The PDK used here is ASAP7 with modified .lib files: the timing, capacitance and power values were changed, while the .lef, .gds and wire RC files are unchanged. All results below are for the modified .lib, and differ from what the original PDK gives.

===== src/rtl/freq_meter_pkg.sv =====
// ---------------------------------------------------------------------------
// freq_meter_pkg
// Shared definitions for the frequency/period meter:
//   - fmcState_t : measurement sequencer states
//   - DEF_GATE_W : default width of the gate-window length
//   - DEF_CNT_W  : default width of edge-count and period results
//   - satInc()   : saturating increment used by every result counter
// ---------------------------------------------------------------------------
package freq_meter_pkg;

  localparam int DEF_GATE_W = 16;
  localparam int DEF_CNT_W  = 16;

  typedef enum logic [1:0] {
    IDLE,
    ARM,
    MEASURE,
    REPORT
  } fmcState_t;

  // Counters of different widths share this helper by working on a 32-bit
  // copy and passing in their own all-ones ceiling.
  function automatic logic [31:0] satInc(input logic [31:0] value,
                                         input logic [31:0] maxVal);
    return (value >= maxVal) ? maxVal : value + 32'd1;
  endfunction

endpackage


===== src/rtl/freq_meter_ctrl_sig_sync_edge.sv =====
// ---------------------------------------------------------------------------
// sig_sync_edge
// Brings the asynchronous signal under test into the clk domain through a
// two-flop synchronizer, then flags rising edges with one extra delay flop.
// Ports:
//   clk      : sampling clock
//   rst      : synchronous active-high reset, clears all three flops
//   sig_in   : asynchronous input signal
//   edge_det : one-cycle pulse per synchronized rising edge
// The pulse output is called edge_det because "edge" is a reserved word.
// ---------------------------------------------------------------------------
module sig_sync_edge (
  input  logic clk,
  input  logic rst,
  input  logic sig_in,
  output logic edge_det
);

  logic r_sync1;
  logic r_sync2;
  logic r_syncDly;

  // Metastability chain followed by the delay flop used for edge detection.
  always_ff @(posedge clk) begin
    if (rst) begin
      r_sync1   <= 1'b0;
      r_sync2   <= 1'b0;
      r_syncDly <= 1'b0;
    end else begin
      r_sync1   <= sig_in;
      r_sync2   <= r_sync1;
      r_syncDly <= r_sync2;
    end
  end

  assign edge_det = r_sync2 & ~r_syncDly;

endmodule


===== src/rtl/freq_meter_ctrl.sv =====
// ---------------------------------------------------------------------------
// freq_meter_ctrl
// Runs gated measurement windows on an asynchronous test signal and reports,
// per window, the number of rising edges and the shortest/longest
// edge-to-edge period (in clk cycles) through a valid/ready result port.
//
// Build option: define FMC_JITTER_EN to build min/max period tracking.
// Without it period_min/period_max read 0 and overflow only reflects
// edge-count saturation.
//
// Ports:
//   clk, rst    : clock and synchronous active-high reset
//   start       : one-cycle measurement request, honoured only in IDLE
//   gate_cycles : window length in clk cycles, captured on accepted start
//   sig_in      : asynchronous signal under test
//   busy        : high while arming, measuring or holding a result
//   res_valid   : result available
//   res_ready   : consumer accepts the result
//   edge_count  : rising edges counted inside the window
//   period_min  : shortest period seen (0 when no edges were counted)
//   period_max  : longest period seen
//   overflow    : a counter saturated during the window (sticky per run)
// ---------------------------------------------------------------------------
module freq_meter_ctrl
  import freq_meter_pkg::*;
#(
  parameter int GATE_W = DEF_GATE_W,
  parameter int CNT_W  = DEF_CNT_W
) (
  input  logic              clk,
  input  logic              rst,
  input  logic              start,
  input  logic [GATE_W-1:0] gate_cycles,
  input  logic              sig_in,
  output logic              busy,
  output logic              res_valid,
  input  logic              res_ready,
  output logic [CNT_W-1:0]  edge_count,
  output logic [CNT_W-1:0]  period_min,
  output logic [CNT_W-1:0]  period_max,
  output logic              overflow
);

  localparam logic [31:0] CNT_MAX = 32'((64'd1 << CNT_W) - 64'd1);

  fmcState_t         r_state;
  fmcState_t         w_nextState;
  logic              w_edge;
  logic              w_startAccept;
  logic [GATE_W-1:0] r_gateLen;
  logic [GATE_W-1:0] r_gateCnt;
  logic [CNT_W-1:0]  r_edgeCount;
  logic              r_countOvf;

  sig_sync_edge uSyncEdge (
    .clk      (clk),
    .rst      (rst),
    .sig_in   (sig_in),
    .edge_det (w_edge)
  );

  // State register.
  always_ff @(posedge clk) begin
    if (rst) begin
      r_state <= IDLE;
    end else begin
      r_state <= w_nextState;
    end
  end

  // Next-state and handshake outputs. ARM gives up once the countdown
  // loaded with the window length has hit zero without a reference edge;
  // MEASURE ends on the cycle the countdown reads 1.
  always_comb begin
    w_nextState   = r_state;
    w_startAccept = 1'b0;
    busy          = 1'b0;
    res_valid     = 1'b0;
    case (r_state)
      IDLE: begin
        if (start && (gate_cycles != '0)) begin
          w_startAccept = 1'b1;
          w_nextState   = ARM;
        end
      end
      ARM: begin
        busy = 1'b1;
        if (w_edge) begin
          w_nextState = MEASURE;
        end else if (r_gateCnt == '0) begin
          w_nextState = REPORT;
        end
      end
      MEASURE: begin
        busy = 1'b1;
        if (r_gateCnt == GATE_W'(1)) begin
          w_nextState = REPORT;
        end
      end
      REPORT: begin
        busy      = 1'b1;
        res_valid = 1'b1;
        if (res_ready) begin
          w_nextState = IDLE;
        end
      end
      default: w_nextState = IDLE;
    endcase
  end

  // Window countdown and edge counter. Results are cleared when a start is
  // accepted so a timed-out ARM reports all zeros, and left untouched in
  // REPORT so they stay stable under backpressure.
  always_ff @(posedge clk) begin
    if (rst) begin
      r_gateLen   <= '0;
      r_gateCnt   <= '0;
      r_edgeCount <= '0;
      r_countOvf  <= 1'b0;
    end else begin
      case (r_state)
        IDLE: begin
          if (w_startAccept) begin
            r_gateLen   <= gate_cycles;
            r_gateCnt   <= gate_cycles;
            r_edgeCount <= '0;
            r_countOvf  <= 1'b0;
          end
        end
        ARM: begin
          if (w_edge) begin
            r_gateCnt <= r_gateLen;
          end else if (r_gateCnt != '0) begin
            r_gateCnt <= r_gateCnt - GATE_W'(1);
          end
        end
        MEASURE: begin
          r_gateCnt <= r_gateCnt - GATE_W'(1);
          if (w_edge) begin
            r_edgeCount <= CNT_W'(satInc(32'(r_edgeCount), CNT_MAX));
            if (32'(r_edgeCount) == CNT_MAX) begin
              r_countOvf <= 1'b1;
            end
          end
        end
        default: ;
      endcase
    end
  end

  assign edge_count = r_edgeCount;

`ifdef FMC_JITTER_EN
  logic [CNT_W-1:0] r_periodCnt;
  logic [CNT_W-1:0] r_periodMin;
  logic [CNT_W-1:0] r_periodMax;
  logic             r_periodOvf;

  // Period tracking. The reference edge in ARM restarts the period counter
  // at 1, so an edge N cycles later samples exactly N. The minimum starts
  // from all-ones so the first real period always replaces it.
  always_ff @(posedge clk) begin
    if (rst) begin
      r_periodCnt <= '0;
      r_periodMin <= '1;
      r_periodMax <= '0;
      r_periodOvf <= 1'b0;
    end else begin
      case (r_state)
        IDLE: begin
          if (w_startAccept) begin
            r_periodMin <= '1;
            r_periodMax <= '0;
            r_periodOvf <= 1'b0;
          end
        end
        ARM: begin
          if (w_edge) begin
            r_periodCnt <= CNT_W'(1);
          end
        end
        MEASURE: begin
          if (w_edge) begin
            if (r_periodCnt < r_periodMin) begin
              r_periodMin <= r_periodCnt;
            end
            if (r_periodCnt > r_periodMax) begin
              r_periodMax <= r_periodCnt;
            end
            r_periodCnt <= CNT_W'(1);
          end else begin
            r_periodCnt <= CNT_W'(satInc(32'(r_periodCnt), CNT_MAX));
            if (32'(r_periodCnt) == CNT_MAX) begin
              r_periodOvf <= 1'b1;
            end
          end
        end
        default: ;
      endcase
    end
  end

  // Hide the all-ones starting value when no period was ever sampled.
  assign period_min = (r_edgeCount == '0) ? '0 : r_periodMin;
  assign period_max = r_periodMax;
  assign overflow   = r_countOvf | r_periodOvf;
`else
  assign period_min = '0;
  assign period_max = '0;
  assign overflow   = r_countOvf;
`endif

endmodule


===== config.mk =====
export PLATFORM = asap7
export DESIGN_NAME = freq_meter_ctrl
export DESIGN_NICKNAME = d
export VERILOG_FILES = /design/src/rtl/freq_meter_pkg.sv /design/src/rtl/freq_meter_ctrl_sig_sync_edge.sv /design/src/rtl/freq_meter_ctrl.sv
export SDC_FILE = /design/constraint.sdc
export NUM_CORES = 1
export LEC_CHECK = 0
export ABC_AREA = 1
export BC_NLDM_LIB_FILES = /design/modified/asap7sc7p5t_AO_RVT_FF_nldm_211120.lib /design/modified/asap7sc7p5t_INVBUF_RVT_FF_nldm_220122.lib /design/modified/asap7sc7p5t_OA_RVT_FF_nldm_211120.lib /design/modified/asap7sc7p5t_SIMPLE_RVT_FF_nldm_211120.lib /design/modified/asap7sc7p5t_SEQ_RVT_FF_nldm_220123.lib
export BUFFER_PORTS_ARGS = -buffer_cell BUFx4_ASAP7_75t_R
export CAP_MARGIN = 0
export CELL_PAD_IN_SITES_DETAIL_PLACEMENT = 1
export CELL_PAD_IN_SITES_GLOBAL_PLACEMENT = 2
export CORE_UTILIZATION = 32
export CORNER = BC
export DETAILED_ROUTE_END_ITERATION = 8
export MAX_ROUTING_LAYER = M5
export PLACE_DENSITY_LB_ADDON = 0.2
export SYNTH_ARGS = -nofsm -noshare
export SYNTH_HDL_FRONTEND = slang
export SYNTH_SLANG_ARGS = --single-unit
export TNS_END_PERCENT = 5

===== constraint.sdc =====
# times in ps, capacitances in fF
create_clock -name clk -period 200 [get_ports clk]
set_clock_uncertainty 10 [all_clocks]
set_input_delay 20 -clock clk [delete_from_list [all_inputs] [get_ports clk]]
set_output_delay 20 -clock clk [all_outputs]
set_load 1 [all_outputs]

===== asap7_excerpts/config.mk =====
# From asap7/config.mk (excerpt)
# A value set with ?= is a default, which the design's own settings replace.
export DONT_USE_CELLS          = *x1p*_ASAP7* *xp*_ASAP7*
export DONT_USE_CELLS          += SDF* ICG*
export PLACE_DENSITY ?= 0.60
export MIN_ROUTING_LAYER       ?= M2
export MIN_CLK_ROUTING_LAYER   ?= M4
export MAX_ROUTING_LAYER       ?= M7

===== asap7_excerpts/tech.lef =====
# From asap7/lef/asap7_tech_1x_201209.lef (excerpt)
LAYER M1
  TYPE ROUTING ;
  DIRECTION VERTICAL ;
  PITCH 0.036 ;
  WIDTH 0.018 ;
END M1
LAYER M2
  TYPE ROUTING ;
  DIRECTION HORIZONTAL ;
  WIDTH 0.018 ;
  PITCH 0.045 0.036 ;
END M2
LAYER M3
  TYPE ROUTING ;
  DIRECTION VERTICAL ;
  PITCH 0.036 ;
  WIDTH 0.018 ;
END M3
LAYER M4
  TYPE ROUTING ;
  DIRECTION HORIZONTAL ;
  PITCH 0.048 ;
  WIDTH 0.024 ;
END M4
LAYER M5
  TYPE ROUTING ;
  DIRECTION VERTICAL ;
  PITCH 0.048 ;
  WIDTH 0.024 ;
END M5
LAYER M6
  TYPE ROUTING ;
  DIRECTION HORIZONTAL ;
  PITCH 0.064 ;
  WIDTH 0.032 ;
END M6
LAYER M7
  TYPE ROUTING ;
  DIRECTION VERTICAL ;
  PITCH 0.064 ;
  WIDTH 0.032 ;
  TYPE ROUTING ;
  DIRECTION VERTICAL ;
END M7
# From asap7/lef/asap7sc7p5t_28_R_1x_220121a.lef (excerpt)
SITE asap7sc7p5t
  CLASS CORE ;
  SIZE 0.054 BY 0.270 ;
END asap7sc7p5t

===== asap7_excerpts/setRC.tcl =====
# From asap7/setRC.tcl (excerpt)
# Resistance in kohm and capacitance in fF, per um of wire. Final timing uses extracted values instead.
set_layer_rc -layer M2 -resistance 4.62311E-02 -capacitance 1.84542E-01
set_layer_rc -layer M3 -resistance 3.63251E-02 -capacitance 1.53955E-01
set_layer_rc -layer M4 -resistance 2.03083E-02 -capacitance 1.89434E-01
set_layer_rc -layer M5 -resistance 1.93005E-02 -capacitance 1.71593E-01
set_layer_rc -layer M6 -resistance 1.18619E-02 -capacitance 1.76146E-01
set_layer_rc -layer M7 -resistance 1.25311E-02 -capacitance 1.47030E-01
set_wire_rc -signal -resistance 3.23151E-02 -capacitance 1.73323E-01
set_wire_rc -clock -resistance 5.13971E-02 -capacitance 1.44549E-01

===== asap7_excerpts/modified/cells.lib =====
/* modified .lib (not the original values) */
/* Excerpt of the modified library that the flow read. Cells: for some kinds of gate, the type with
   the most total area after synthesis of run 1. Some cells of the worst setup path after synthesis
   of run 1 are included. Delay tables are given for some arcs of that path, cut to the rows and
   columns near its slews and loads. Of an arc's conditions, only those that set its delay on the
   path are kept. The other tables are samples, cut to their first index points. Units and nominal
   conditions, the same in each file, are given once. Other cells, attributes and tables are
   omitted. */
/* /design/modified/asap7sc7p5t_AO_RVT_FF_nldm_211120.lib (modified) */
library (asap7sc7p5t_AO_RVT_FF_nldm_211120) {
  delay_model : table_lookup;
  capacitive_load_unit (1,ff);
  leakage_power_unit : "1pW";
  time_unit : "1ps";
  voltage_unit : "1V";
  input_threshold_pct_fall : 50;
  input_threshold_pct_rise : 50;
  nom_voltage : 0.77;
  output_threshold_pct_fall : 50;
  output_threshold_pct_rise : 50;
  slew_lower_threshold_pct_fall : 10;
  slew_lower_threshold_pct_rise : 10;
  slew_upper_threshold_pct_fall : 90;
  slew_upper_threshold_pct_rise : 90;
  lu_table_template (delay_template_7x7_x1) {
    variable_1 : input_net_transition;
    variable_2 : total_output_net_capacitance;
  }
  cell (AOI21x1_ASAP7_75t_R) {
    area : 0.11664;
    leakage_power () {
      value : 134.924;
    }
    pin (Y) {
      direction : output;
      function : "(!A1 * !B) + (!A2 * !B)";
      timing () {
        related_pin : "A2";
        timing_sense : negative_unate;
        timing_type : combinational;
        cell_rise (delay_template_7x7_x1) {
          index_1 ("10, 20, 40");
          index_2 ("0.36, 0.72");
          values ( \
            "5.97947, 6.7571", \
            "7.2341, 8.15006", \
            "9.05012, 10.1539" \
          );
        }
      }
    }
    pin (A1) {
      direction : input;
      capacitance : 1.52494;
    }
    pin (A2) {
      direction : input;
      capacitance : 1.34042;
    }
    pin (B) {
      direction : input;
      capacitance : 1.52719;
    }
  }
}
/* /design/modified/asap7sc7p5t_INVBUF_RVT_FF_nldm_220122.lib (modified) */
library (asap7sc7p5t_INVBUF_RVT_FF_nldm_211120) {
  lu_table_template (delay_template_7x7_x1) {
    variable_1 : input_net_transition;
    variable_2 : total_output_net_capacitance;
  }
  cell (BUFx2_ASAP7_75t_R) {
    area : 0.0729;
    leakage_power () {
      value : 173.087;
    }
    pin (Y) {
      direction : output;
      function : "A";
    }
    pin (A) {
      direction : input;
      capacitance : 0.69245;
    }
  }
  cell (BUFx6f_ASAP7_75t_R) {
    area : 0.1458;
    pin (Y) {
      direction : output;
      function : "A";
      timing () {
        related_pin : "A";
        timing_sense : positive_unate;
        timing_type : combinational;
        cell_rise (delay_template_7x7_x1) {
          index_1 ("10, 20, 40");
          index_2 ("11.52, 23.04, 46.08");
          values ( \
            "13.5387, 17.7452, 25.8768", \
            "15.5413, 19.7733, 27.9215", \
            "18.3449, 22.5755, 30.7627" \
          );
        }
      }
    }
    pin (A) {
      direction : input;
      capacitance : 1.59979;
    }
  }
  cell (INVx1_ASAP7_75t_R) {
    area : 0.04374;
    leakage_power () {
      value : 45.6627;
    }
    pin (Y) {
      direction : output;
      function : "!A";
      timing () {
        related_pin : "A";
        timing_sense : negative_unate;
        timing_type : combinational;
        cell_rise (delay_template_7x7_x1) {
          index_1 ("5, 10, 20");
          index_2 ("0.72, 1.44");
          values ( \
            "4.22141, 5.82654", \
            "5.42272, 7.19338", \
            "7.1228, 9.47477" \
          );
        }
      }
    }
    pin (A) {
      direction : input;
      capacitance : 0.656367;
    }
  }
}
/* /design/modified/asap7sc7p5t_OA_RVT_FF_nldm_211120.lib (modified) */
library (asap7sc7p5t_OA_RVT_FF_nldm_211120) {
  lu_table_template (delay_template_7x7_x1) {
    variable_1 : input_net_transition;
    variable_2 : total_output_net_capacitance;
  }
  power_lut_template (power_template_7x7_x1) {
    variable_1 : input_transition_time;
    variable_2 : total_output_net_capacitance;
  }
  cell (OAI21x1_ASAP7_75t_R) {
    area : 0.11664;
    leakage_power () {
      value : 155.677;
    }
    pin (Y) {
      direction : output;
      function : "(!A1 * !A2) + (!B)";
      timing () {
        related_pin : "B";
        timing_sense : negative_unate;
        timing_type : combinational;
        when : "(!A1 * A2)";
        cell_fall (delay_template_7x7_x1) {
          index_1 ("10, 20, 40");
          index_2 ("0.72, 1.44");
          values ( \
            "6.38297, 7.68114", \
            "7.92935, 9.6259", \
            "9.92626, 12.1412" \
          );
        }
      }
      internal_power () {
        related_pin : "B";
        when : "(!A1 * A2)";
        rise_power (power_template_7x7_x1) {
          index_1 ("5, 10");
          index_2 ("0.72, 1.44");
          values ( \
            "0.59628, 0.60781", \
            "0.582467, 0.589424" \
          );
        }
      }
    }
    pin (A1) {
      direction : input;
      capacitance : 1.21443;
    }
    pin (A2) {
      direction : input;
      capacitance : 1.05734;
    }
    pin (B) {
      direction : input;
      capacitance : 1.35131;
    }
  }
}
/* /design/modified/asap7sc7p5t_SIMPLE_RVT_FF_nldm_211120.lib (modified) */
library (asap7sc7p5t_SIMPLE_RVT_FF_nldm_250407) {
  lu_table_template (delay_template_7x7) {
    variable_1 : input_net_transition;
    variable_2 : total_output_net_capacitance;
  }
  power_lut_template (power_template_7x7) {
    variable_1 : input_transition_time;
    variable_2 : total_output_net_capacitance;
  }
  cell (AND2x2_ASAP7_75t_R) {
    area : 0.08748;
    cell_leakage_power : 220.249;
    leakage_power () {
      value : 220.249;
    }
    pin (Y) {
      direction : output;
      function : "(A * B)";
      timing () {
        related_pin : "A";
        timing_sense : positive_unate;
        timing_type : combinational;
        cell_rise (delay_template_7x7) {
          index_1 ("5, 10");
          index_2 ("1.44, 2.88");
          values ( \
            "13.9268, 16.3115", \
            "14.8564, 17.2388" \
          );
        }
      }
    }
    pin (A) {
      direction : input;
      capacitance : 0.735185;
    }
    pin (B) {
      direction : input;
      capacitance : 0.750114;
    }
  }
  cell (NAND2x1_ASAP7_75t_R) {
    area : 0.08748;
    cell_leakage_power : 173.064;
    leakage_power () {
      value : 173.064;
    }
    pin (Y) {
      direction : output;
      function : "(!A) + (!B)";
      internal_power () {
        related_pin : "B";
        rise_power (power_template_7x7) {
          index_1 ("5, 10, 20");
          index_2 ("0.72, 1.44, 2.88");
          values ( \
            "0.305611, 0.334131, 0.360227", \
            "0.278735, 0.303479, 0.332261", \
            "0.269234, 0.284037, 0.303896" \
          );
        }
      }
    }
    pin (A) {
      direction : input;
      capacitance : 1.32715;
    }
    pin (B) {
      direction : input;
      capacitance : 1.32908;
    }
  }
  cell (NAND2x2_ASAP7_75t_R) {
    area : 0.1458;
    pin (Y) {
      direction : output;
      function : "(!A) + (!B)";
      timing () {
        related_pin : "A";
        timing_sense : negative_unate;
        timing_type : combinational;
        cell_rise (delay_template_7x7) {
          index_1 ("5, 10, 20, 40, 80");
          index_2 ("1.44, 2.88, 5.76");
          values ( \
            "5.77667, 7.2899, 10.2272", \
            "7.01147, 8.53388, 11.4899", \
            "9.1689, 10.9912, 14.0752", \
            "12.2831, 14.6266, 18.6482", \
            "16.8608, 19.9123, 25.1991" \
          );
        }
      }
    }
    pin (A) {
      direction : input;
      capacitance : 2.58188;
    }
    pin (B) {
      direction : input;
      capacitance : 2.73276;
    }
  }
  cell (NOR2x1_ASAP7_75t_R) {
    area : 0.08748;
    cell_leakage_power : 108.719;
    leakage_power () {
      value : 108.719;
    }
    pin (Y) {
      direction : output;
      function : "(!A * !B)";
    }
    pin (A) {
      direction : input;
      capacitance : 1.12212;
    }
    pin (B) {
      direction : input;
      capacitance : 1.13732;
    }
  }
  cell (NOR2x2_ASAP7_75t_R) {
    area : 0.1458;
    pin (Y) {
      direction : output;
      function : "(!A * !B)";
      timing () {
        related_pin : "A";
        timing_sense : negative_unate;
        timing_type : combinational;
        cell_rise (delay_template_7x7) {
          index_1 ("5, 10, 20");
          index_2 ("5.76, 11.52");
          values ( \
            "11.7715, 18.7722", \
            "12.9858, 20.0087", \
            "15.2035, 22.2926" \
          );
        }
      }
    }
    pin (A) {
      direction : input;
      capacitance : 2.17156;
    }
    pin (B) {
      direction : input;
      capacitance : 2.29338;
    }
  }
  cell (OR2x2_ASAP7_75t_R) {
    area : 0.08748;
    cell_leakage_power : 240.298;
    leakage_power () {
      value : 240.298;
    }
    pin (Y) {
      direction : output;
      function : "(A) + (B)";
      timing () {
        related_pin : "A";
        timing_sense : positive_unate;
        timing_type : combinational;
        cell_rise (delay_template_7x7) {
          index_1 ("5, 10");
          index_2 ("1.44, 2.88, 5.76");
          values ( \
            "11.7126, 13.644, 17.0487", \
            "12.9924, 14.9188, 18.3298" \
          );
        }
      }
    }
    pin (A) {
      direction : input;
      capacitance : 0.648754;
    }
    pin (B) {
      direction : input;
      capacitance : 0.646407;
    }
  }
  cell (TIELOx1_ASAP7_75t_R) {
    area : 0.04374;
    cell_leakage_power : 3.90967;
    leakage_power () {
      value : 3.90967;
    }
    pin (L) {
      direction : output;
      function : "0";
    }
  }
  cell (XOR2x2_ASAP7_75t_R) {
    area : 0.16038;
    cell_leakage_power : 375.374;
    leakage_power () {
      value : 375.374;
    }
    pin (Y) {
      direction : output;
      function : "(A * !B) + (!A * B)";
      timing () {
        related_pin : "A";
        timing_sense : non_unate;
        timing_type : combinational;
        cell_rise (delay_template_7x7) {
          index_1 ("5, 10");
          index_2 ("1.44, 2.88");
          values ( \
            "18.542, 20.6172", \
            "19.7198, 21.7983" \
          );
        }
      }
    }
    pin (A) {
      direction : input;
      capacitance : 1.04562;
    }
    pin (B) {
      direction : input;
      capacitance : 1.13583;
    }
  }
}
/* /design/modified/asap7sc7p5t_SEQ_RVT_FF_nldm_220123.lib (modified) */
library (asap7sc7p5t_SEQ_RVT_FF_nldm_220123) {
  lu_table_template (delay_template_7x7) {
    variable_1 : input_net_transition;
    variable_2 : total_output_net_capacitance;
  }
  power_lut_template (passive_power_template_7x1) {
    variable_1 : input_transition_time;
  }
  cell (DFFHQNx1_ASAP7_75t_R) {
    area : 0.2916;
    leakage_power () {
      value : 263.721;
    }
    pin (QN) {
      direction : output;
      function : "IQN";
      timing () {
        related_pin : "CLK";
        timing_sense : non_unate;
        timing_type : rising_edge;
        cell_fall (delay_template_7x7) {
          index_1 ("5, 10");
          index_2 ("2.88, 5.76, 11.52");
          values ( \
            "33.6681, 40.8447, 52.8145", \
            "34.907, 42.0827, 54.0407" \
          );
        }
      }
    }
    pin (CLK) {
      direction : input;
      capacitance : 0.495909;
      internal_power () {
        when : "(!D * !QN)";
        fall_power (passive_power_template_7x1) {
          index_1 ("5, 10");
          values ( \
            "0.722639, 0.716806" \
          );
        }
      }
    }
    pin (D) {
      direction : input;
      capacitance : 0.590282;
    }
    ff (IQN,IQNN) {
      clocked_on : "CLK";
      next_state : "!D";
    }
  }
}

# results with the modified .lib
# [Word level (Yosys, flattened, before mapping)]
# Index checks and enable logic that the tools add are counted.
[totals] regBits=54 input_bits=21 out_inout_bits=51 word_cells=61
[op_classes] n_addsub=2 magnitude_cmp=1 n_eq_ne=13 n_mux=22 bitwise_logic=2 reduce_logical=13
[op_table] cell="two-way mux 16 bit" count=6
[op_table] cell="case mux 16 bit (3 select lines)" count=1
[op_table] cell="case mux 16 bit (2 select lines)" count=1
[op_table] cell="nonzero test 16 bit" count=2
[op_table] cell="adder 16 x 1 -> 16 bit, second input constant" count=1
[op_table] cell="equality test 16 x 1 -> 1 bit, second input constant" count=1
[op_table] cell="equality test 16 bit, second input constant" count=1
[op_table] cell=">= comparator 16 bit, second input constant" count=1
[op_table] cell="zero test 16 bit" count=1
[op_table] cell="subtractor 16 x 1 -> 16 bit, second input constant" count=1
[op_table] cell="two-way mux 2 bit" count=5
[op_table] cell="!= test 2 bit, second input constant" count=5
[op_table] cell="case mux 2 bit (4 select lines)" count=1
[op_table] cell="AND reduction 4 bit" count=2
[op_table] cell="two-way mux 1 bit" count=7
[op_table] cell="!= test 3 x 2 -> 1 bit, second input constant" count=2
[op_table] cell="AND reduction 3 bit" count=2
[op_table] cell="equality test 2 bit, second input constant" count=2
[op_table] cell="nonzero test 3 bit" count=1
[op_table] cell="OR reduction 3 bit" count=1
[op_table] cell="equality test 2 x 1 -> 1 bit, second input constant" count=1
[op_table] cell="zero test 2 bit" count=1
[op_table] cell="!= test 2 x 1 -> 1 bit, second input constant" count=1
[op_table] cell="case mux 1 bit (2 select lines)" count=1
[op_table] cell="5 further kinds" count=5

# [Depth between registers and ports, before layout]
# Gate-level depths: netlist of run 1.
[logic_depth] ltp_word=6 mapped_depth=10

# [Modules after synthesis]
# From an unflattened synthesis of run 1, not the netlist that was laid out.
[hier_totals] cells_unflattened=480 area_unflattened_um2=54.558
[by_module_without_submodules] mod="freq_meter_ctrl" n_inst=1 cells_per_inst=471 area_per_inst_um2=53.246
[by_module_without_submodules] mod="sig_sync_edge" n_inst=1 cells_per_inst=9 area_per_inst_um2=1.312

# [Least setup slack after synthesis of run 1]
# No wires, ideal clock.
[synth_path] kind="reg2reg" from="register r_gateCnt[2]" to="register r_gateCnt[13]" setup_time_ps=12.2 t_arrival_ps=169.5 t_required_ps=177.8 path_slack_ps=8.4 stages_incl_launch_ff=11 path_cell_list="DFFHQNx1 -> NAND2x2 -> NOR2x2 -> NAND2x2 -> NOR2x2 -> NAND2x2 -> NOR2x2 -> NOR2x2 -> BUFx6f -> OAI21x1 -> AOI21x1"
[synth_between] elab_chain_len=4 word_cells_on_any_way=7
[synth_lines] item="start, declared" line="freq_meter_ctrl.sv:51" rtl="logic [GATE_W-1:0] r_gateCnt;"
[synth_lines] item="start signal, assigned" line="freq_meter_ctrl.sv:125" rtl="r_gateCnt <= gate_cycles;"
[synth_lines] item="start signal, assigned" line="freq_meter_ctrl.sv:132" rtl="r_gateCnt <= r_gateLen;"
[synth_lines] item="start signal, assigned" line="freq_meter_ctrl.sv:134" rtl="r_gateCnt <= r_gateCnt - GATE_W'(1);"
[synth_lines] item="subtractor 16 x 1 -> 16 bit" line="freq_meter_ctrl.sv:134, freq_meter_ctrl.sv:138"
[synth_lines] item="two-way mux 16 bit" line="freq_meter_ctrl.sv:133" rtl="end else if (r_gateCnt != '0) begin"
[synth_lines] item="two-way mux 16 bit" line="freq_meter_ctrl.sv:131" rtl="if (w_edge) begin"
[synth_lines] item="case mux 16 bit (3 select lines)" line="freq_meter_ctrl.sv:121" rtl="case (r_state)"
# Parallel ways exist; a longest one is shown, timed or not. The select of a mux whose other input is x is not followed.
# A chain may end at the register's enable or synchronous reset.

# [Final worst setup path of run 1]
[layout_path] from="register r_gateCnt[12]" to="register r_gateCnt[2]"
[layout_between] elab_chain_len=3
[layout_lines] item="nonzero test 16 bit" line="freq_meter_ctrl.sv:133"
[layout_lines] item="!= test 3 x 2 -> 1 bit (no source line)"
[layout_lines] item="AND reduction 3 bit (no source line)"
# Every way passes these cells.

# [Cells and area after synthesis of run 1, for the excerpt's cell types]
[synth_cell_usage] lib_cell="DFFHQNx1" count=54 area_um2=15.746
[synth_cell_usage] lib_cell="OAI21x1" count=44 area_um2=5.132
[synth_cell_usage] lib_cell="NAND2x1" count=57 area_um2=4.986
[synth_cell_usage] lib_cell="AOI21x1" count=38 area_um2=4.432
[synth_cell_usage] lib_cell="NOR2x1" count=47 area_um2=4.112
[synth_cell_usage] lib_cell="BUFx2" count=47 area_um2=3.426
[synth_cell_usage] lib_cell="INVx1" count=64 area_um2=2.799
[synth_cell_usage] lib_cell="XOR2x2" count=8 area_um2=1.283
[synth_cell_usage] lib_cell="NOR2x2" count=7 area_um2=1.021
[synth_cell_usage] lib_cell="NAND2x2" count=5 area_um2=0.729
[synth_cell_usage] lib_cell="AND2x2" count=6 area_um2=0.525
[synth_cell_usage] lib_cell="OR2x2" count=3 area_um2=0.262
[synth_cell_usage] lib_cell="BUFx6f" count=1 area_um2=0.146
[synth_cell_usage] lib_cell="TIELOx1" count=1 area_um2=0.044
[synth_cell_usage] lib_cell="other types (13)" count=92 area_um2=9.492
[synth_cell_usage] lib_cell="total" count=474 area_um2=54.136

# [Slew, load and delay along the worst setup path after synthesis of run 1]
# No wires, ideal clock.
[synth_launch] kind="reg2reg" launch_clk_at_ps=0.0
[synth_arcs] lib_cell="DFFHQNx1" arc="CLK -> QN" edge_in_out="rise -> fall" in_slew_ps=0.0 fanout=5 output_load_fF=6.01 arc_delay_ps=40.1
[synth_arcs] lib_cell="NAND2x2" arc="A -> Y" edge_in_out="fall -> rise" in_slew_ps=31.9 fanout=2 output_load_fF=2.76 arc_delay_ps=13.0
[synth_arcs] lib_cell="NOR2x2" arc="A -> Y" edge_in_out="rise -> fall" in_slew_ps=14.3 fanout=3 output_load_fF=4.68 arc_delay_ps=12.9
[synth_arcs] lib_cell="NAND2x2" arc="A -> Y" edge_in_out="fall -> rise" in_slew_ps=16.2 fanout=4 output_load_fF=4.73 arc_delay_ps=12.0
[synth_arcs] lib_cell="NOR2x2" arc="B -> Y" edge_in_out="rise -> fall" in_slew_ps=15.6 fanout=5 output_load_fF=7.19 arc_delay_ps=15.1
[synth_arcs] lib_cell="NAND2x2" arc="B -> Y" edge_in_out="fall -> rise" in_slew_ps=22.3 fanout=2 output_load_fF=3.80 arc_delay_ps=11.2
[synth_arcs] lib_cell="NOR2x2" arc="B -> Y" edge_in_out="rise -> fall" in_slew_ps=15.8 fanout=4 output_load_fF=5.26 arc_delay_ps=13.0
[synth_arcs] lib_cell="NOR2x2" arc="A -> Y" edge_in_out="fall -> rise" in_slew_ps=17.1 fanout=8 output_load_fF=9.77 arc_delay_ps=19.5
[synth_arcs] lib_cell="BUFx6f" arc="A -> Y" edge_in_out="rise -> rise" in_slew_ps=32.5 fanout=10 output_load_fF=13.51 arc_delay_ps=18.0
[synth_arcs] lib_cell="OAI21x1" arc="B -> Y" edge_in_out="rise -> fall" in_slew_ps=13.6 fanout=1 output_load_fF=1.34 arc_delay_ps=8.2
[synth_arcs] lib_cell="AOI21x1" arc="A2 -> Y" edge_in_out="fall -> rise" in_slew_ps=10.0 fanout=1 output_load_fF=0.59 arc_delay_ps=6.5
[synth_capture] t_arrival_ps=169.5 t_required_ps=177.8 path_slack_ps=8.4

# results with the modified .lib
==> results of run 1 <==
## worst min path at each step
stage	startpoint	end
final	res_ready	r_state[1]$_SDFFE_PP0P_
after global routing	res_ready	r_state[1]$_SDFFE_PP0P_
after CTS	res_ready	r_state[1]$_SDFFE_PP0P_
after detailed placement	uSyncEdge.r_sync1$_SDFF_PP0_	uSyncEdge.r_sync2$_SDFF_PP0_
after global placement	uSyncEdge.r_sync1$_SDFF_PP0_	uSyncEdge.r_sync2$_SDFF_PP0_
after floorplan	sig_in	uSyncEdge.r_sync1$_SDFF_PP0_
## metal layers
| layer | global-route usage (%) | wire length, microns | vias to the layer above |
|---|---|---|---|
| M7 | - | 0 | - |
| M6 | - | 0 | 0 |
| M5 | 2.28 | 39 | 0 |
| M4 | 1.90 | 64 | 39 |
| M3 | 13.2 | 572 | 122 |
| M2 | 17.5 | 598 | 2167 |
| M1 | - | - | 1624 |
## where the power goes
| part | total, mW | switching, mW | internal (mW) | leakage, nW |
|---|---|---|---|---|
| Sequential | 0.509 | 0.0370 | 0.472 | 15.4 |
| Combinational | 0.674 | 0.401 | 0.273 | 56.0 |
| Clock | 0.201 | 0.136 | 0.0652 | 0.871 |
| Total | 1.39 | 0.574 | 0.811 | 72.2 |
## what timing repair did
action / in CTS / in global routing
hold buffers: 19 / 0
endpoints found under the hold margin: 19 / 0
gates resized for setup: 0 / 0
## state kept, by name, indices dropped and copies added, names as in the netlist
signal               count
uSyncEdge.r_sync1        1
overflow                 1
uSyncEdge.r_sync2        1
r_gateCnt               16
uSyncEdge.r_syncDly      1
r_gateLen               16
r_state                  2
edge_count              16
## through the flow
stage / instances / setup slack (ps) / util, % / hold slack [ps]
after global routing: 644 / 4.45 / 38.4 / 1.14
after detailed placement: 617 / 15.2 / 37.1 / 18.0
after CTS: 644 / 14.9 / 38.4 / 0.797
after floorplan: 505 / 8.36 / - / 13.2
final: 644 / 13.8 / 38.4 / 2.92
after global placement: 617 / 16.9 / 37.1 / 17.4
## placed cells by master, fill, tap and decap left out, drive strengths merged, types with 16 or more instances in the layout
cell | synthesis | routed
BUF | 49 | 91
INV | 71 | 74
NAND2 | 62 | 62
DFFHQN | 54 | 54
NOR2 | 54 | 54
OAI21 | 44 | 44
AOI21 | 38 | 38
AO21 | 33 | 33
TIELO | 1 | 32
OA211 | 16 | 16
## tightest hold or removal path: cells and delay by family
kind,cells,cell delay (ps)
AO/OA/AOI/OAI,1,5
buffers and inverters,2,20
AND/OR/NAND/NOR,1,12
## synthesized netlist by cell type (all sizes together)
library cell and count:
INV 71, NAND2 62, DFFHQN 54, NOR2 54
BUF 49, OAI21 44, AOI21 38, AO21 33
OA211 16, AO32 11, OA21 11, XOR2 8
AND2 6, NAND3 5, AND3 4, OR2 3
AO221 1, AOI22 1, OR4 1, TIELO 1
XNOR2 1
## kinds of logic (layout without fill, tap and decap cells)
kind of cell	after synthesis	after routing	share of synthesized area (%)
AOI/OAI and AO/OA	155	155	31.4
and+or+nand+nor	135	135	24.1
buffers and inverters	120	165	12.7
DFF	54	54	29.1
xor gates and xnor gates	9	9	2.67
other	1	32	0.0808
## layout make-up
type	instances	area share (%)
Inverter	71	5.08
Tap cell	94	4.34
Tie cell	32	2.22
Clock buffer	5	0.809
Clock inverter	3	0.254
Sequential cell	54	24.9
Timing Repair Buffer	86	12.5
Multi-Input combinational cell	299	49.9
==> results.ini, run 1 <==
[status]
run_status=finished, final reports clean

[finish]
n_fill_cell=1108
multiInputGateArea_sq_um=31.5
area.growth.synth_to_final_pct=16.6
finish.instance_area_sq_um=63.1
antenna-diode-count=0
final_net_count=570
layout.area.seq_sq_um=15.7
drive_gt1_share_pct=28.5

[grt]
grt_max_degree=25
grt_usage_pct=9.28
grt_first_pass_wirelength_microns=2030
gr-total-overflow=0
grt_pass1_vias=4039

[cts]
insertion_delay_ps=36
cts_made_buffers=5
htreeDepth=2
tritoncts_clock_tree=done
clkTransAtPathRegs_ps=18
cts.repair_timing.setup_buffer_count=0
num_clock_sinks=54
maximum_clock_insertion_buffer_count=2
cts_root_buf=BUFx4_ASAP7_75t_R

[floorplanning]
die_y_microns=15.0
num_rows=47
die_x_microns=15.0
dieArea_sq_um=225
initial_utilization_pct=32.9
coreArea_sq_um=164
io_pins=72

[sta]
setup_repair_after_global_routing_missed_its_margin=false
final_period_minus_worst_setup_slack_ps=186
clock.fmax_mhz=5370
max_slew.worst_pin.slew_ps=79.9
finalMaxSlewViolations=0
setup_violations=0
timing.setup.tns_ps=0
timing.max_slew.rel_slack_pct=75.0
hold_viol=0
fin_crit_sh_pct=93.1

[power]
pwr_cell_area_nw_per_um2=21900
power.leakage_nw=72.2
report.power.total_mw=1.39
ir_drop_v=0.00584

[worst_setup_path]
crit-reg2reg-capture=r_gateCnt[2]$_SDFFE_PP0P_
worst_setup_path_startpoint=r_gateCnt[12]$_SDFFE_PP0P_
cp_num_cells=10
startpoint_type=register
worst-path-max-fanout=8
critical_path.endpoint_type=register
critical_path.top_delay_family=simple AND/OR/NAND/NOR gates
timing.critical_path.cells=NAND2x1, NOR2x1, INVx1, NOR2x1, NAND2x2, NOR2x2, NOR2x2, BUFx6f, OAI21x1, AOI21x1
setup_cp_type=register to register
timing.critical_path.to=r_gateCnt[2]$_SDFFE_PP0P_
worstPathBufferInverterCount=2
reg2reg_slack_ps=14
data_required_time_of_the_critical_path_ps=216
r2r.worst_path.cells=10
timing.critical_path.arrival_ps=203
timing.rr.start=r_gateCnt[12]$_SDFFE_PP0P_
cpMaxStageDelayCell=DFFHQNx1_ASAP7_75t_R
critPathMaxStageDelay_ps=34

[yosys]
yosys_warnings=1
post_synth_num_cell_types=27
synthesis.area_per_instance_sq_um=0.114
yosys.area.top_type_share_pct=29.1
yosysSeqAreaShare_pct=29.1
yosys_register_bits=54
ys_top_cells_by_area=DFFHQNx1_ASAP7_75t_R, OAI21x1_ASAP7_75t_R, NAND2x1_ASAP7_75t_R, AOI21x1_ASAP7_75t_R, NOR2x1_ASAP7_75t_R
synth_area_sq_um=54.1
netlist.top_cell.by_area=DFFHQNx1_ASAP7_75t_R
syn-instance-count=474

[route]
drt_first_iter_violations=85
drt_drc_violations_left=0
wl_per_cell_microns=1.98
ant_nets=0
drt_wl_total_microns=1280
route.detailed.vias_per_inst=6.14
route.vias.total=3952
drt-pass1-iter-count=4

[placement]
dp_hpwl_microns=996
place.gp.congestion=0.583
buffer_ports.inserted=39
postPlaceCellArea_sq_um=61.1

[worst_hold_path]
hp-class=input pin to register
hold-path-cell-count=4

[run]
max_cap_violations=0

(Power assumes the default switching activity.)
==> run 2, diff against run 1 <==
--- a/config.mk
+++ b/config.mk
@@ -11,6 +11,7 @@
 export CAP_MARGIN = 0
 export CELL_PAD_IN_SITES_DETAIL_PLACEMENT = 1
 export CELL_PAD_IN_SITES_GLOBAL_PLACEMENT = 2
+export CORE_MARGIN = 1.2
 export CORE_UTILIZATION = 32
 export CORNER = BC
 export DETAILED_ROUTE_END_ITERATION = 8
==> constraint.sdc (replaced) <==
# times in ps, capacitances in fF
create_clock -name clk -period 200 [get_ports clk]
set_clock_uncertainty 10 [all_clocks]
set_input_delay 20 -clock clk [delete_from_list [all_inputs] [get_ports clk]]
set_output_delay 20 -clock clk [all_outputs]
set_load 0.5 [all_outputs]
# results with the modified .lib
==> run 2 against run 1 <==
Die area increased by 5.4%; largest cell class unchanged; combinational power is 1% lower; critical path type unchanged; sequential cell count did not move; worst setup slack worse by 0.49 ps; global-route usage down 0.41 points; clock-buffer cell count unchanged; design area is essentially flat; non-clock buffer count down 1; total power grew 1.7%.
==> results.ini, run 2 (same netlist as run 1, synthesis figures left out) <==
[worst_setup_path]
reg2reg_slack_ps=13  ; was 14 ps
timing.critical_path.arrival_ps=214  ; was 203 ps
setup_cp_type=register to register  ; unchanged
data_required_time_of_the_critical_path_ps=228  ; was 216 ps
timing.rr.start=r_gateCnt[12]$_SDFFE_PP0P_  ; unchanged
critical_path.endpoint_type=register  ; unchanged
crit-reg2reg-capture=r_gateCnt[9]$_SDFFE_PP0P_  ; was r_gateCnt[2]$_SDFFE_PP0P_
cpMaxStageDelayCell=DFFHQNx1_ASAP7_75t_R  ; unchanged
startpoint_type=register  ; unchanged
timing.critical_path.cells=NAND2x1, NOR2x1, INVx1, NOR2x1, NAND2x2, NOR2x2, NOR2x2, BUFx6f, INVx2, NOR2x1, NOR2x1  ; was NAND2x1, NOR2x1, INVx1, NOR2x1, NAND2x2, NOR2x2, NOR2x2, BUFx6f, OAI21x1, AOI21x1
crit_path_frequent_cell=NOR2x1_ASAP7_75t_R
critPathMaxStageDelay_ps=35  ; was 34 ps
worst-path-max-fanout=12  ; was 8
r2r.worst_path.cells=11  ; was 10

[floorplanning]
die_y_microns=15.4  ; was 15.0 microns
dieArea_sq_um=237  ; was 225 sq um
die_x_microns=15.4  ; was 15.0 microns
initial_utilization_pct=32.9  ; unchanged
io_pins=72  ; unchanged
coreArea_sq_um=164  ; unchanged
num_rows=47  ; unchanged

[placement]
buffer_ports.inserted=39  ; unchanged
postPlaceCellArea_sq_um=60.7  ; was 61.1 sq um
post-place-ws_ps=10.5  ; was 15.2 ps
placed_cells_incl_taps=613  ; was 617
dp_hpwl_microns=1040  ; was 996 microns
place.gp.congestion=0.602  ; was 0.583

[sta]
timing.max_slew.rel_slack_pct=83.0  ; was 75.0%
postLayoutSetupSlackWorst_ps=13.3  ; was 13.8 ps
setup_repair_after_global_routing_missed_its_margin=false  ; unchanged
fin_crit_sh_pct=93.3  ; was 93.1%
finalMaxSlewViolations=0  ; unchanged
hold_viol=0  ; unchanged
timing.setup.tns_ps=0  ; unchanged
setup_violations=0  ; unchanged
final_period_minus_worst_setup_slack_ps=187  ; was 186 ps
clock.fmax_mhz=5360  ; was 5370 MHz
timing.hold.ws_ps=2.16  ; was 2.92 ps
max_slew.worst_pin.slew_ps=54.4  ; was 79.9 ps

[grt]
grt_pass1_vias=4045  ; was 4,039
grt_max_degree=19  ; was 25
grt_usage_pct=8.87  ; was 9.28%
gr-total-overflow=0  ; unchanged
grt_first_pass_wirelength_microns=2090  ; was 2030 microns

[route]
drt_first_iter_violations=98  ; was 85
wl_per_cell_microns=2.07  ; was 1.98 microns
drt_wl_total_microns=1330  ; was 1280 microns
route.detailed.vias_per_inst=6.33  ; was 6.14
ant_nets=0  ; unchanged
drt_drc_violations_left=0  ; unchanged
route.vias.total=4070  ; was 3,952
drt-pass1-iter-count=4  ; unchanged

[finish]
area.growth.synth_to_final_pct=16.6  ; about the same
final_net_count=569  ; was 570
antenna-diode-count=0  ; unchanged
final_cell_mix=INVx1_ASAP7_75t_R, NAND2x1_ASAP7_75t_R, DFFHQNx1_ASAP7_75t_R  ; unchanged
n_fill_cell=1093  ; was 1,108
drive_gt1_share_pct=28.8  ; was 28.5%
post-route-util_pct=38.4  ; about the same
layout_commonest_cell=INVx1_ASAP7_75t_R  ; unchanged
finish.instance_area_sq_um=63.1  ; about the same
final_instance_count_without_filler_cells=643  ; was 644

[cts]
tritoncts_clock_tree=done  ; unchanged
cts_root_buf=BUFx4_ASAP7_75t_R  ; unchanged
cts_made_buffers=5  ; unchanged
post_cts.resized_instances=0  ; unchanged
clkTransAtPathRegs_ps=20  ; was 18 ps
maximum_clock_insertion_buffer_count=2  ; unchanged
num_clock_sinks=54  ; unchanged
htreeDepth=2  ; unchanged
insertion_delay_ps=38  ; was 36 ps

[worst_hold_path]
holdCritStartpoint=gate_cycles[2]  ; was res_ready
worstHoldEndpoint=r_gateLen[2]$_SDFFE_PP0P_  ; was r_state[1]$_SDFFE_PP0P_
hold-path-cell-count=3  ; was 4
hp-class=input pin to register  ; unchanged

[run]
max_cap_violations=0  ; unchanged

[power]
pwr_cell_area_nw_per_um2=22300  ; was 21,900 nW/um^2
report.power.total_mw=1.41  ; was 1.39 mW
ir_drop_v=0.00470  ; was 0.00584 V
power.leakage_nw=72.0  ; was 72.2 nW

[status]
run_status=finished, final reports clean  ; unchanged

## run 2: worst max-delay path: cells and delay by family (launching register included)
kind          cells  cell delay, ps
simple gates      8              97
buf+inv           3              37
flops             1              35
## run 2: timing repair
item,4_1_cts,5_1_grt
hold endpoints to repair,28,0
hold buffers,22,0
setup buffers,0,0
## run 2: area by class of cell
| type | instances | area (sq um) | share of cell area, % |
|---|---|---|---|
| Clock buffer | 5 | 0.510 | 0.808 |
| Clock inverter | 3 | 0.306 | 0.485 |
| Inverter | 71 | 3.21 | 5.08 |
| Multi-Input combinational cell | 299 | 31.5 | 49.9 |
| Sequential cell | 54 | 15.7 | 24.9 |
| Tap cell | 94 | 2.74 | 4.34 |
| Tie cell | 32 | 1.40 | 2.22 |
| Timing Repair Buffer | 85 | 7.74 | 12.3 |
## run 2: layer usage
layer | vias up | wire [microns] | track usage (%)
M1 | 1622 | - | -
M2 | 2273 | 619 | 16.6
M3 | 136 | 610 | 12.9
M4 | 39 | 56 | 1.79
M5 | 0 | 42 | 1.89
M6 | 0 | 0 | -
M7 | - | 0 | -
## run 2: worst max path at each step
stage | start | endpoint | slack, ps | cells after the start
6_report | r_gateCnt[12]$_SDFFE_PP0P_ | r_gateCnt[9]$_SDFFE_PP0P_ | 13 | 11
4_1_cts | edge_count[4]$_SDFFE_PP0P_ | edge_count[3]$_SDFFE_PP0P_ | 16 | 9
2_1_floorplan | r_gateCnt[2]$_SDFFE_PP0P_ | r_gateCnt[13]$_SDFFE_PP0P_ | 8 | 10
3_5_place_dp | edge_count[4]$_SDFFE_PP0P_ | edge_count[3]$_SDFFE_PP0P_ | 10 | 9
5_1_grt | edge_count[4]$_SDFFE_PP0P_ | edge_count[3]$_SDFFE_PP0P_ | 7 | 9
3_3_place_gp | edge_count[4]$_SDFFE_PP0P_ | edge_count[3]$_SDFFE_PP0P_ | 13 | 9
## run 2: where the power goes
group | internal, mW | total [mW] | switching [mW]
sequential | 0.471 | 0.508 | 0.0367
combinational | 0.268 | 0.667 | 0.399
clock | 0.0741 | 0.234 | 0.160
total | 0.813 | 1.41 | 0.596
